`config.mk`:
```
export PLATFORM = asap7
export DESIGN_NAME = operand_sequencer
export DESIGN_NICKNAME = d
export VERILOG_FILES = /design/src/rtl/operand_sequencer.sv
export SDC_FILE = /design/constraint.sdc
export NUM_CORES = 1
export LEC_CHECK = 0
export ABC_AREA = 1
export BUFFER_PORTS_ARGS = -buffer_cell BUFx4_ASAP7_75t_R
export CORE_MARGIN = 0.75
export CORE_UTILIZATION = 30
export CORNER = TC
export DETAILED_ROUTE_END_ITERATION = 12
export PLACE_DENSITY = 0.46
export SETUP_SLACK_MARGIN = 50.0
export SLEW_MARGIN = 10
export SYNTH_ARGS = -nofsm -noshare
export SYNTH_HDL_FRONTEND = slang
export SYNTH_SLANG_ARGS = --single-unit
```
`constraint.sdc`:
```
# times in ps, capacitances in fF
create_clock -name clk -period 370 [get_ports clk]
set_input_delay 74 -clock clk [delete_from_list [all_inputs] [get_ports clk]]
set_output_delay 74 -clock clk [all_outputs]
set_load 0.5 [all_outputs]
```
`src/rtl/operand_sequencer.sv`:
```
// operand_sequencer: latches four operands on start and sends them one at a time on a shared bus.
// Optional abort-on-handshake-loss behaviour is enabled by defining OPSEQ_ABORT_EN.
module operand_sequencer #(
  parameter int          WIDTH       = 8,
  parameter int          HOLD_CYCLES = 1,
  parameter logic [2:0]  READ_CODE   = 3'b001
) (
  input  logic             clk,
  input  logic             reset,
  input  logic             start,
  input  logic [WIDTH-1:0] x_in,
  input  logic [WIDTH-1:0] dx_in,
  input  logic [WIDTH-1:0] a_in,
  input  logic [WIDTH-1:0] u_in,
  input  logic [2:0]       ctrl_state,
  output logic [WIDTH-1:0] data_out,
  output logic             s1,
  output logic             s2,
  output logic             s3,
  output logic             s4,
  output logic             ready,
  output logic             busy,
  output logic             done,
  output logic             err
);

  typedef enum logic [2:0] {
    IDLE      = 3'd0,
    WAIT_READ = 3'd1,
    SEND_X    = 3'd2,
    SEND_DX   = 3'd3,
    SEND_A    = 3'd4,
    SEND_U    = 3'd5,
    READY     = 3'd6,
    DONE      = 3'd7
  } state_t;

  localparam logic [3:0] HOLD_LOAD = 4'(HOLD_CYCLES - 1);

  state_t           state_r, next_state_s;
  logic [3:0]       hold_cnt_r;
  logic [WIDTH-1:0] x_r, dx_r, a_r, u_r;
  logic [WIDTH-1:0] data_s, data_r;
  logic [3:0]       strobe_s, strobe_r;
  logic             ready_r, busy_r, done_r, err_r;
  logic             is_send_s, next_is_send_s, read_s, abort_s;

  // State register
  always_ff @(posedge clk or posedge reset) begin
    if (reset) begin
      state_r <= IDLE;
    end else begin
      state_r <= next_state_s;
    end
  end

  // Next-state logic and Moore decode of the upcoming state into output values
  always_comb begin
    next_state_s   = state_r;
    is_send_s      = 1'b0;
    next_is_send_s = 1'b0;
    read_s         = (ctrl_state == READ_CODE);
    abort_s        = 1'b0;
    data_s         = '0;
    strobe_s       = 4'b0000;

    is_send_s = (state_r == SEND_X) || (state_r == SEND_DX) ||
                (state_r == SEND_A) || (state_r == SEND_U);
`ifdef OPSEQ_ABORT_EN
    abort_s = is_send_s && !read_s;
`else
    abort_s = 1'b0;
`endif

    case (state_r)
      IDLE:      if (start) next_state_s = WAIT_READ; else next_state_s = IDLE;
      WAIT_READ: if (read_s) next_state_s = SEND_X; else next_state_s = WAIT_READ;
      SEND_X:    if (hold_cnt_r == 4'd0) next_state_s = SEND_DX; else next_state_s = SEND_X;
      SEND_DX:   if (hold_cnt_r == 4'd0) next_state_s = SEND_A; else next_state_s = SEND_DX;
      SEND_A:    if (hold_cnt_r == 4'd0) next_state_s = SEND_U; else next_state_s = SEND_A;
      SEND_U:    if (hold_cnt_r == 4'd0) next_state_s = READY; else next_state_s = SEND_U;
      READY:     if (!read_s) next_state_s = DONE; else next_state_s = READY;
      DONE:      next_state_s = IDLE;
      default:   next_state_s = IDLE;
    endcase

    if (abort_s) begin
      next_state_s = IDLE;
    end else begin
      next_state_s = next_state_s;
    end

    next_is_send_s = (next_state_s == SEND_X) || (next_state_s == SEND_DX) ||
                     (next_state_s == SEND_A) || (next_state_s == SEND_U);

    // Operands were latched on the IDLE exit edge, so they are valid before any SEND state
    case (next_state_s)
      SEND_X:  begin data_s = x_r;  strobe_s = 4'b0001; end
      SEND_DX: begin data_s = dx_r; strobe_s = 4'b0010; end
      SEND_A:  begin data_s = a_r;  strobe_s = 4'b0100; end
      SEND_U:  begin data_s = u_r;  strobe_s = 4'b1000; end
      default: begin data_s = '0;   strobe_s = 4'b0000; end
    endcase
  end

  // Hold counter: reload on entry to each SEND state, count down while sending
  always_ff @(posedge clk or posedge reset) begin
    if (reset) begin
      hold_cnt_r <= 4'd0;
    end else if (next_is_send_s && (next_state_s != state_r)) begin
      hold_cnt_r <= HOLD_LOAD;
    end else if (is_send_s && (hold_cnt_r != 4'd0)) begin
      hold_cnt_r <= hold_cnt_r - 4'd1;
    end else begin
      hold_cnt_r <= hold_cnt_r;
    end
  end

  // Operand capture, only on an accepted start
  always_ff @(posedge clk or posedge reset) begin
    if (reset) begin
      x_r  <= '0;
      dx_r <= '0;
      a_r  <= '0;
      u_r  <= '0;
    end else if ((state_r == IDLE) && start) begin
      x_r  <= x_in;
      dx_r <= dx_in;
      a_r  <= a_in;
      u_r  <= u_in;
    end else begin
      x_r  <= x_r;
      dx_r <= dx_r;
      a_r  <= a_r;
      u_r  <= u_r;
    end
  end

  // Output registers, aligned with the state register
  always_ff @(posedge clk or posedge reset) begin
    if (reset) begin
      data_r   <= '0;
      strobe_r <= 4'b0000;
      ready_r  <= 1'b0;
      busy_r   <= 1'b0;
      done_r   <= 1'b0;
      err_r    <= 1'b0;
    end else begin
      data_r   <= data_s;
      strobe_r <= strobe_s;
      ready_r  <= (next_state_s == READY);
      busy_r   <= (next_state_s != IDLE);
      done_r   <= (next_state_s == DONE);
      err_r    <= abort_s;
    end
  end

  assign data_out = data_r;
  assign s1       = strobe_r[0];
  assign s2       = strobe_r[1];
  assign s3       = strobe_r[2];
  assign s4       = strobe_r[3];
  assign ready    = ready_r;
  assign busy     = busy_r;
  assign done     = done_r;
  assign err      = err_r;

endmodule

```
======== Word level (Yosys, flattened, before mapping) ========
Cells that the tools add are included.
word-level totals
  bits in registers ....................... 54
  bits of input ports ..................... 38
  output and inout port bits .............. 16
  logic and storage cells ................. 53
cells by class
  $add $sub $neg .......................... 1
  equal/unequal tests ..................... 15
  muxes and demuxes ....................... 12
  reduce and logical (&&, ||, !) cells .... 14
operators by type and width
  operator                                                             number
  8-bit case mux with 4 select lines                                   1
  3-bit == test (second input constant)                                8
  3-bit case mux with 8 select lines                                   1
  4-bit case mux with 4 select lines                                   1
  3-bit by 2-bit == test with 1-bit output (second input constant)     4
  4-bit two-way mux                                                    2
  3-bit by 1-bit == test with 1-bit output (second input constant)     2
  1-bit logical OR                                                     6
  4-bit zero test                                                      1
  1-bit two-way mux                                                    4
  2-bit two-way mux                                                    2
  4-bit nonzero test                                                   1
  4-bit by 1-bit subtractor with 4-bit output (second input constant)  1
  1-bit logical AND                                                    3
  3-bit zero test                                                      1
  3-bit two-way mux                                                    1
  3-bit inequality test                                                1
  3-bit nonzero test                                                   1
  2-bit nonzero test                                                   1

======== Depth between registers and ports, before layout ========
Gate-level depths: netlist (run 1).
  depth after elaboration ................. 9
  depth in mapped cells ................... 11
  mapped depth without buffers ............ 10

======== Least setup slack after synthesis (run 1) ========
No wires, ideal clock.
  path type ............................... register -> register
  start point ............................. register hold_cnt_r[0]
  end point ............................... register data_r[0] (netlist: data_out[0])
  library setup time ...................... 20.9 ps
  arrival time ............................ 274.4 ps
  required time ........................... 349.1 ps
  path slack .............................. 74.7 ps
  stages on the path, launching flop included .. 11
  path buffers ............................ 1
  clock period less this slack ............ 295.3 ps
  cells stage by stage .................... DFFASRHQNx1 > NAND2x1 > INVx1 > AOI21x1 > INVx1 > AOI21x1 > NOR2x1 > BUFx3 > NOR3x1 > NOR2x1 > NAND2x2
on the way
  word-level cells in the longest chain between the ends .. 5
  elaborated cells on any way between the ends .. 11
  classes of those cells .................. eq/ne (4); mux (6); reduce/logical (1)
ends and longest elaborated chain
  item                                                                       RTL line  source
  from (decl)                                                                41        logic [3:0] hold_cnt_r;
  from (signal assigned)                                                     113       hold_cnt_r <= hold_cnt_r - 4'd1;
  from (signal assigned)                                                     115       hold_cnt_r <= hold_cnt_r;
  4-bit zero test (*)                                                        n/a
  2-bit two-way mux (tied with other cells)                                  81        SEND_U: if (hold_cnt_r == 4'd0) next_state_s = READY; else next_state_s = SEND_U;
  3-bit case mux with 8 select lines (*)                                     75        case (state_r)
  3-bit == test or 3-bit by 2-bit == test with 1-bit output (tied branches)  97        case (next_state_s)
  8-bit case mux with 4 select lines (*)                                     97
  net data_s[0]                                                              43        logic [WIDTH-1:0] data_s, data_r;
  to (signal assigned)                                                       149       data_r <= data_s;
  to (decl)                                                                  43
The timed path passes the listed nets; every way through them passes the cells marked *.
A chain may end at the register's enable or synchronous reset.

======== Worst setup path in the final report (run 1) ========
  start point ............................. register state_r[1]
  end point ............................... register data_r[1] (netlist: data_out[1])
on the way
  word-level cells in the longest chain between the ends .. 4
  elaborated cells on any way between the ends .. 14
  classes of those cells .................. eq/ne (11); mux (2); reduce/logical (1)
ends and longest elaborated chain
  item                                                                       RTL line  source
  from (decl)                                                                40        state_t state_r, next_state_s;
  from (signal assigned)                                                     53        state_r <= next_state_s;
  3-bit == test (tied with other cells)                                      75
  3-bit case mux with 8 select lines (*)                                     75
  3-bit == test or 3-bit by 2-bit == test with 1-bit output (tied branches)  97
  8-bit case mux with 4 select lines (*)                                     97
  net data_s[1]                                                              43
Marked as above.

==> results.json, run 1 <==
{
  "synth_common_cells": "58 x NOR2x1, 54 x DFFASRHQNx1, 43 x INVx1, 34 x AO21x1, 20 x NAND2x1",
  "cts_buffers": 5,
  "place.gp.congestion": 0.515,
  "synth_compound_area_frac": 0.135,
  "area_growth_pct": 25.5,
  "fin_crit_sh": 0.827,
  "hold_viol_final": 0,
  "crit_type": "register to register",
  "whs_ps": 36.2,
  "grt_pass1_vias": 2765,
  "yosys_register_bits": 54,
  "m2_usage": 0.127,
  "drive_gt1_frac": 0.237,
  "period_needed_ps": 306,
  "slew_violations": 0,
  "routed-wl-m4_um": 35,
  "pre_cts_ws_ps": 28.6,
  "m4_usage": 0.0157,
  "multi_input_comb_area_um2": 19.6,
  "start_util": 0.307,
  "dpl.cell_count": 486,
  "synth_xor_area_frac": 0.00365,
  "dr_wl_m3_um": 409,
  "synth_top_area_cell": "DFFASRHQNx1",
  "vias": 2703,
  "clockBufferDepth": 2,
  "drv_cap": 0,
  "top_usage_layer": "M2",
  "seqPwrFrac": 0.326,
  "fin_tns_setup_ps": 0,
  "wl_per_cell_um": 1.62,
  "hold_path_class": "primary input to register",
  "required_ps": 413,
  "grtUsageTotal": 0.0572,
  "async_reset_ff_frac": 1.00,
  "fin_skew_ps": 4.39,
  "p_int_mw": 0.544,
  "die_area_um2": 185,
  "route.detailed.drc": 0,
  "clock_latency_ps": 60,
  "synth_comb_area_leader": "simple AND/OR/NAND/NOR gates",
  "yosys.area_share.simple": 0.306,
  "ioPinCount": 54,
  "htree_levels": 2,
  "setup_viol": 0,
  "fillCellCount": 775,
  "end_kind": "register",
  "setup_slack_ps": 64.0,
  "dpl.hpwl_um": 603,
  "yosysMostFrequentCell": "NOR2x1",
  "clk_pin_slew_ps": 30,
  "antenna_left": 0,
  "antenna_cells": 0,
  "arrival_ps": 349,
  "overflow": 0,
  "ys_seq_area_frac": 0.466,
  "power_frac_comb": 0.573,
  "place_area_um2": 53.1,
  "syn-cell-area_um2": 43.9,
  "fmaxAchievable_mhz": 3270,
  "coreArea_um2": 143,
  "regArea_um2": 20.5,
  "ir_drop_mv": 4.42,
  "drt-total-wl_um": 811,
  "rows": 44,
  "first_pass_iters": 2,
  "p_per_area_mw_per_mm2": 18200,
  "cts_tree": "built",
  "grt_max_degree": 65,
  "power_frac_clock": 0.101,
  "total_power_mw": 1.00,
  "vias_per_cell": 5.40,
  "cts_sinks": 54,
  "synthCells": 302,
  "yosysTopAreaCellShare": 0.466,
  "relSlewSlack": 0.536,
  "outcome": "finished, final reports clean",
  "cellLeakagePower_nw": 35.7,
  "grt_first_pass_wirelength_um": 1310,
  "rsz0062_at_grt": "false",
  "fin_nets": 450,
  "die_y_um": 13.6,
  "gr-usage-m3": 0.119,
  "synth_cell_types": 29,
  "post-route-util": 0.385,
  "yosys_warnings": 1,
  "tightest_slew_ps": 149,
  "stdcell_count": 501,
  "fin_area_um2": 55.1,
  "wl_m2_um": 339,
  "io_buffers": 52,
  "crit_path_start_kind": "register",
  "synth_area_per_cell_um2": 0.145,
  "synthFlopType": "DFFASRHQNx1",
  "path_max_fanout": 11,
  "p_sw_frac": 0.456,
  "synth_adder_area_share": 0,
  "chipWidth_um": 13.6,
  "synthTopCellsByArea": "DFFASRHQNx1 47%, NOR2x1 12%, NOR3x1 6.9%, AO21x1 6.8%, INVx1 4.3%",
  "cts_root_buf": "BUFx4",
  "drt_iter0_markers": 50,
  "switching_power_mw": 0.456
}
## power groups by stage
stage,combinational (mW),sequential [mW],clock [mW]
4_1_cts,0.569,0.327,0.105
3_5_place_dp,0.543,0.342,0
5_1_grt,0.610,0.331,0.110
6_report,0.574,0.326,0.101
2_1_floorplan,0.499,0.324,0
3_3_place_gp,0.541,0.344,0
## registers in the layout, summed over array words and instances, names as in the netlist
name	count
done	1
state_r	3
busy	1
data_out	8
a_r	8
dx_r	8
ready	1
u_r	8
x_r	8
hold_cnt_r	4
strobe_r	4
## critical path, cell delays in order, from the launching register on
cell	delay, ps
DFFASRHQNx1	64
BUFx6f	26
NAND2x1	19
INVx1	12
NAND2x1	14
OAI21x1	16
NOR2x2	17
NAND2x2	27
BUFx4f	37
NOR2x2	21
AOI22x1	15
NAND2x1	15
## worst paths after layout
| path | from | to | slack, ps | depth (start not counted) |
|---|---|---|---|---|
| max | state_r[1] | data_out[1] | 64 | 11 |
| min | u_in[5] | u_r[5] | 36 | 2 |
| max reg2reg | state_r[1] | data_out[1] | 64 | 11 |
| min reg2reg | a_r[5] | data_out[5] | 71 | 3 |
| max in group asynchronous | reset | x_r[0] | 229 | 3 |
| min in group asynchronous | reset | hold_cnt_r[0] | 46 | 2 |
## what timing repair did
action / CTS / global route
gates resized for setup: 1 / 3
pin swaps: 0 / 2
hold buffers: 0 / 0
setup endpoints to repair: 8 / 7
setup buffers: 4 / 3
## layout make-up
cell class                      count  area share
Clock buffer                        7      0.0162
Clock inverter                      1     0.00159
Tap cell                           88      0.0466
Timing Repair Buffer               65       0.124
Tie cell                           55      0.0437
Inverter                           47      0.0397
Sequential cell                    54       0.372
Multi-Input combinational cell    184       0.356
## cells by family after synthesis
group           count (synthesis)
simple gates                  125
buf+inv                        62
compound gates                 58
flops                          54
other cells                     2
xor+xnor                        1
## cells in the final DEF (no fill, tap or decap), drive strengths merged
master	Yosys	routed
NAND3	4	4
AO21	34	34
NOR2	65	65
BUF	15	72
TIEHI	1	54
NOR3	19	19
OR3	1	1
AND3	7	7
DFFASRHQN	54	54
AOI21	10	10
AND2	2	2
TIELO	1	1
OAI21	9	9
NAND2	27	27
OA21	1	1
AOI22	3	3
INV	47	48
AOI211	1	1
XNOR2	1	1
## per-layer routing
| layer | part of all wire | up-vias |
|---|---|---|
| M7 | 0 | - |
| M5 | 0.032 | 0 |
| M3 | 0.50 | 82 |
| M6 | 0 | 0 |
| M1 | - | 1099 |
| M4 | 0.043 | 31 |
| M2 | 0.42 | 1491 |
Note: power is estimated with default switching activity, not from simulation.
==> inputs of run 2 (changes only) <==
--- a/config.mk
+++ b/config.mk
@@ -11,7 +11,7 @@
 export CORE_UTILIZATION = 30
 export CORNER = TC
 export DETAILED_ROUTE_END_ITERATION = 12
-export PLACE_DENSITY = 0.46
+export PLACE_DENSITY = 0.48
 export SETUP_SLACK_MARGIN = 50.0
 export SLEW_MARGIN = 10
 export SYNTH_ARGS = -nofsm -noshare
==> constraint.sdc (replaced) <==
# times in ps, capacitances in fF
create_clock -name clk -period 260 [get_ports clk]
set_input_delay 52 -clock clk [delete_from_list [all_inputs] [get_ports clk]]
set_output_delay 52 -clock clk [all_outputs]
set_load 0.5 [all_outputs]
==> run 2 against run 1 <==
Compared with the run above: the run now ends with negative setup slack unresolved; sequential share of layout area is 4.4 points lower; clock power is 14% higher; global-route usage is 0.46 points higher; core utilization is 5.2 points higher; via count is 8.4% higher; total power is 72% higher; combinational power is 93% higher; sequential cell count stayed put; clock skew is 0.15 ps higher; routed wire length is 7.6% higher; die area stayed put; critical path type unchanged; critical endpoint is now data_out[4].
==> results.json, run 2 (synthesis gave the netlist of run 1 again) <==
{
  "outcome": "complete, but fails checks",
  "violations": "negative setup slack",
  "vias_per_cell": 5.42,
  "p_per_area_mw_per_mm2": 27400,
  "grtUsageTotal": 0.0618,
  "antenna_cells": 0,
  "fmaxAchievable_mhz": 3500,
  "whs_ps": 15.7,
  "hold_path_class": "primary input to async pin",
  "drv_cap": 0,
  "slew_violations": 0,
  "end_kind": "register",
  "total_power_mw": 1.72,
  "top_usage_layer": "M2",
  "period_needed_ps": 286,
  "rr_worst_depth": 10,
  "reg2reg_slack_ps": -26,
  "route.detailed.drc": 0,
  "tightest_slew_ps": 123,
  "pre_cts_ws_ps": -33.1,
  "cellLeakagePower_nw": 46.5,
  "fin_crit_sh": 1.10,
  "arrival_ps": 327,
  "antenna_left": 0,
  "die_y_um": 13.6,
  "area_growth_pct": 42.5,
  "grt_max_degree": 48,
  "path_max_fanout": 5,
  "ioPinCount": 54,
  "fin_skew_ps": 4.54,
  "timing.rr.start": "hold_cnt_r[2]",
  "fin_tns_setup_ps": -254,
  "drt-total-wl_um": 873,
  "relSlewSlack": 0.615,
  "dpl.hpwl_um": 621,
  "htree_levels": 2,
  "ir_drop_mv": 4.89,
  "drive_gt1_frac": 0.389,
  "grt_first_pass_wirelength_um": 1400,
  "clock_latency_ps": 59,
  "gr-usage-m3": 0.128,
  "setup_viol": 13,
  "clockBufferDepth": 2,
  "io_buffers": 52,
  "hold_viol_final": 0,
  "dpl.cell_count": 514,
  "crit_path_start_kind": "register",
  "rsz0062_at_grt": "true",
  "stdcell_count": 540,
  "coreArea_um2": 143,
  "place.gp.congestion": 0.506,
  "first_pass_iters": 3,
  "grt_pass1_vias": 2837,
  "fin_nets": 490,
  "drt_iter0_markers": 61,
  "overflow": 0,
  "final_cell_mix": "54 x DFFASRHQNx1, 54 x TIEHIx1, 46 x BUFx4",
  "m2_usage": 0.138,
  "start_util": 0.307,
  "cts_buffers": 5,
  "wl_per_cell_um": 1.62,
  "m4_usage": 0.0192,
  "setup_slack_ps": -26.1,
  "clk_pin_slew_ps": 29,
  "cts_tree": "built",
  "fin_area_um2": 62.5,
  "post-route-util": 0.437,
  "cts_sinks": 54,
  "crit_type": "register to register",
  "required_ps": 301,
  "rows": 44,
  "vias": 2929,
  "cts_root_buf": "BUFx4",
  "timing.rr.end": "data_out[4]",
  "chipWidth_um": 13.6,
  "die_area_um2": 185,
  "place_area_um2": 56.1
}
-- run 2: how the worst max path moves through the flow --
| stage | from | end | slack (ps) | cells after the start |
|---|---|---|---|---|
| after floorplan | hold_cnt_r[3] | data_out[0] | -20 | 10 |
| after global placement | state_r[1] | data_out[6] | -32 | 11 |
| after detailed placement | state_r[1] | data_out[6] | -33 | 11 |
| after CTS | hold_cnt_r[1] | data_out[6] | -26 | 9 |
| after global routing | hold_cnt_r[0] | data_out[6] | -38 | 9 |
| final | hold_cnt_r[2] | data_out[4] | -26 | 10 |
-- run 2: what timing repair did --
| action | 4_1_cts | 5_1_grt |
|---|---|---|
| endpoints found under the hold margin | 7 | 0 |
| hold buffers | 1 | 0 |
| gates cloned | 6 | 0 |
| setup buffers | 8 | 4 |
| setup endpoints to repair | 56 | 64 |
| pin swaps | 13 | 9 |
| gates resized for setup | 72 | 14 |
-- run 2: cell type report --
| class | count | area, µm² |
|---|---|---|
| fill | 762 | 80.5 |
| multi-input combinational | 185 | 22.4 |
| clock buffer | 7 | 0.656 |
| timing repair buffer | 104 | 11.8 |
| tap | 88 | 2.57 |
| tie | 55 | 2.41 |
| inverter | 47 | 2.30 |
| sequential | 54 | 20.5 |
-- run 2: where the power goes --
| part | internal [mW] | switching [mW] | total, mW | leakage, nW |
|---|---|---|---|---|
| logic | 0.522 | 0.591 | 1.11 | 36.9 |
| registers | 0.382 | 0.107 | 0.489 | 8.89 |
| clock network | 0.0428 | 0.0724 | 0.115 | 0.733 |
-- run 2: critical path, stage by stage (launching register included) --
cell	delay, ps
DFFASRHQNx1	68
NAND2x1	31
INVx1	16
AOI21x1	18
INVx1	12
AOI21x1	20
NOR2x2	23
BUFx6f	30
NOR3x2	16
NOR2x1	19
NAND2x2	12
-- run 2: layer usage --
layer	up-vias	wire length, µm
M1	1175	-
M2	1620	360
M3	102	442
M4	32	47
M5	0	23
M6	0	0
M7	-	0
==> inputs of run 3 (changes only) <==
==> constraint.sdc (replaced) <==
# times in ps, capacitances in fF
create_clock -name clk -period 260 [get_ports clk]
set_input_delay 26 -clock clk [delete_from_list [all_inputs] [get_ports clk]]
set_output_delay 26 -clock clk [all_outputs]
set_load 0.5 [all_outputs]
==> run 3 against run 2 <==
Compared with the run above: the flow still finishes with violations (negative setup slack); sequential share of layout area is 0.34 points lower; global-route usage is 0.094 points lower; via count is 3.4% higher; clock power is 25% higher.
==> results.json, run 3 (synthesis gave the netlist of run 1 again) <==
{
  "crit_path_start_kind": "register",
  "routed-wl-m4_um": 38,
  "grt_max_degree": 40,
  "fin_skew_ps": 5.00,
  "crit_type": "register to register",
  "final_common_cell": "BUFx4",
  "drv_cap": 0,
  "first_pass_iters": 3,
  "antenna_left": 0,
  "clockBufferDepth": 2,
  "outcome": "complete, but fails checks",
  "cts_sinks": 54,
  "end_kind": "register",
  "grt_pass1_vias": 2993,
  "fin_crit_sh": 1.10,
  "coreArea_um2": 143,
  "drive_gt1_frac": 0.393,
  "pre_cts_ws_ps": -30.4,
  "path_max_fanout": 7,
  "grt_first_pass_wirelength_um": 1410,
  "chipWidth_um": 13.6,
  "cts_buffers": 5,
  "antenna_cells": 0,
  "relSlewSlack": 0.714,
  "hold_viol_final": 0,
  "rsz0062_at_grt": "true",
  "fillCellCount": 725,
  "die_area_um2": 185,
  "cts_root_buf": "BUFx4",
  "wl_m2_um": 344,
  "io_buffers": 52,
  "arrival_ps": 329,
  "period_needed_ps": 287,
  "ioPinCount": 54,
  "setup_viol": 15,
  "stdcell_count": 571,
  "drt-total-wl_um": 839,
  "overflow": 0,
  "cellLeakagePower_nw": 46.4,
  "violations": "negative setup slack",
  "vias_per_cell": 5.30,
  "clock_latency_ps": 60,
  "area_growth_pct": 44.0,
  "dr_wl_m3_um": 432,
  "tightest_slew_ps": 91.6,
  "final_cell_mix": "57 x BUFx4, 54 x DFFASRHQNx1, 54 x TIEHIx1",
  "dpl.hpwl_um": 625,
  "rows": 44,
  "drt_iter0_markers": 38,
  "hold_path_class": "primary input to async pin",
  "fin_nets": 520,
  "cts_tree": "built",
  "route.detailed.drc": 0,
  "place.gp.congestion": 0.510,
  "slew_violations": 0,
  "grtUsageTotal": 0.0609,
  "start_util": 0.307,
  "vias": 3028,
  "die_y_um": 13.6,
  "dpl.cell_count": 516,
  "required_ps": 302,
  "htree_levels": 2,
  "setup_slack_ps": -27.3,
  "ir_drop_mv": 5.45,
  "p_per_area_mw_per_mm2": 27100,
  "clk_pin_slew_ps": 29,
  "reg2reg_slack_ps": -27,
  "crit_path_start": "state_r[0]",
  "wl_per_cell_um": 1.47,
  "timing.rr.start": "state_r[0]",
  "fmaxAchievable_mhz": 3480,
  "whs_ps": 3.41
}
-- run 3: changes by cell type in the layout (fill, tap and decap cells not counted), moves of 2 or more --
| cell | change |
|---|---|
| BUFx2 | +31 |
| NOR2x1 | +18 |
| NOR2x2 | -18 |
| BUFx4f | -13 |
| BUFx4 | +11 |
| BUFx6f | +5 |
| NOR3x1 | +4 |
| NOR3x2 | -4 |
| BUFx12f | -3 |
| INVx1 | -3 |
| INVx2 | +3 |
| BUFx3 | -2 |
| INVx5 | -2 |
-- run 3: worst paths after layout --
| check | end | cells past startpoint |
|---|---|---|
| worst min register to register | data_out[7] | 3 |
| worst max-delay path | hold_cnt_r[3] | 10 |
| worst max register to register | hold_cnt_r[3] | 10 |
| max in group asynchronous | x_r[3] | 4 |
| min in group clk | a_r[2] | 3 |
| worst min-delay path | hold_cnt_r[0] | 3 |
-- run 3: final cells by class --
class                           instances  area, µm²  area share
Tap cell                               88       2.57      0.0406
Timing Repair Buffer                  134       13.5       0.213
Multi-Input combinational cell        185       21.0       0.332
Clock buffer                            8      0.962      0.0152
Inverter                               47       2.33      0.0369
Sequential cell                        54       20.5       0.324
Tie cell                               55       2.41      0.0381
-- run 3: worst max-delay path, cell delays in order, from the launching register on --
cell and delay, ps:
DFFASRHQNx1 64, BUFx6f 27, INVx6 13, AND3x4 27
AOI21x1 20, BUFx3 28, INVx4 10, AOI21x1 16
NOR2x2 23, NOR2x2 22, AOI21x1 15
-- run 3: per-layer routing --
| metal | vias up | share of wire | global-route usage |
|---|---|---|---|
| M1 | 1238 | - | - |
| M5 | 0 | 0.027 | 0.0164 |
| M2 | 1660 | 0.41 | 0.138 |
| M6 | 0 | 0 | 0 |
| M4 | 35 | 0.045 | 0.0150 |
| M7 | - | 0 | 0 |
| M3 | 95 | 0.51 | 0.126 |
-- run 3: power by group --
group          switching (mW)  internal [mW]  total (mW)
clock network          0.0761         0.0678       0.144
logic                   0.564          0.530        1.09
registers              0.0920          0.381       0.473
total                   0.732          0.979        1.71
-- run 3: metrics by stage --
stage / instance area [µm²] / setup TNS (ps) / utilization / power, mW
3_3_place_gp: 56.4 / -327 / 0.395 / 1.41
3_5_place_dp: 56.4 / -351 / 0.395 / 1.41
4_1_cts: 61.8 / -319 / 0.432 / 1.67
2_1_floorplan: 47.2 / -201 / - / 1.22
6_report: 63.2 / -302 / 0.442 / 1.71
5_1_grt: 63.2 / -488 / 0.442 / 1.79
-- run 3: repair_timing --
action,4_1_cts,5_1_grt
hold buffers,33,0
hold endpoints to repair,51,0
setup endpoints to repair,53,53
pin swaps,22,7
setup buffers,7,5
cloned,2,0
gates resized for setup,21,22
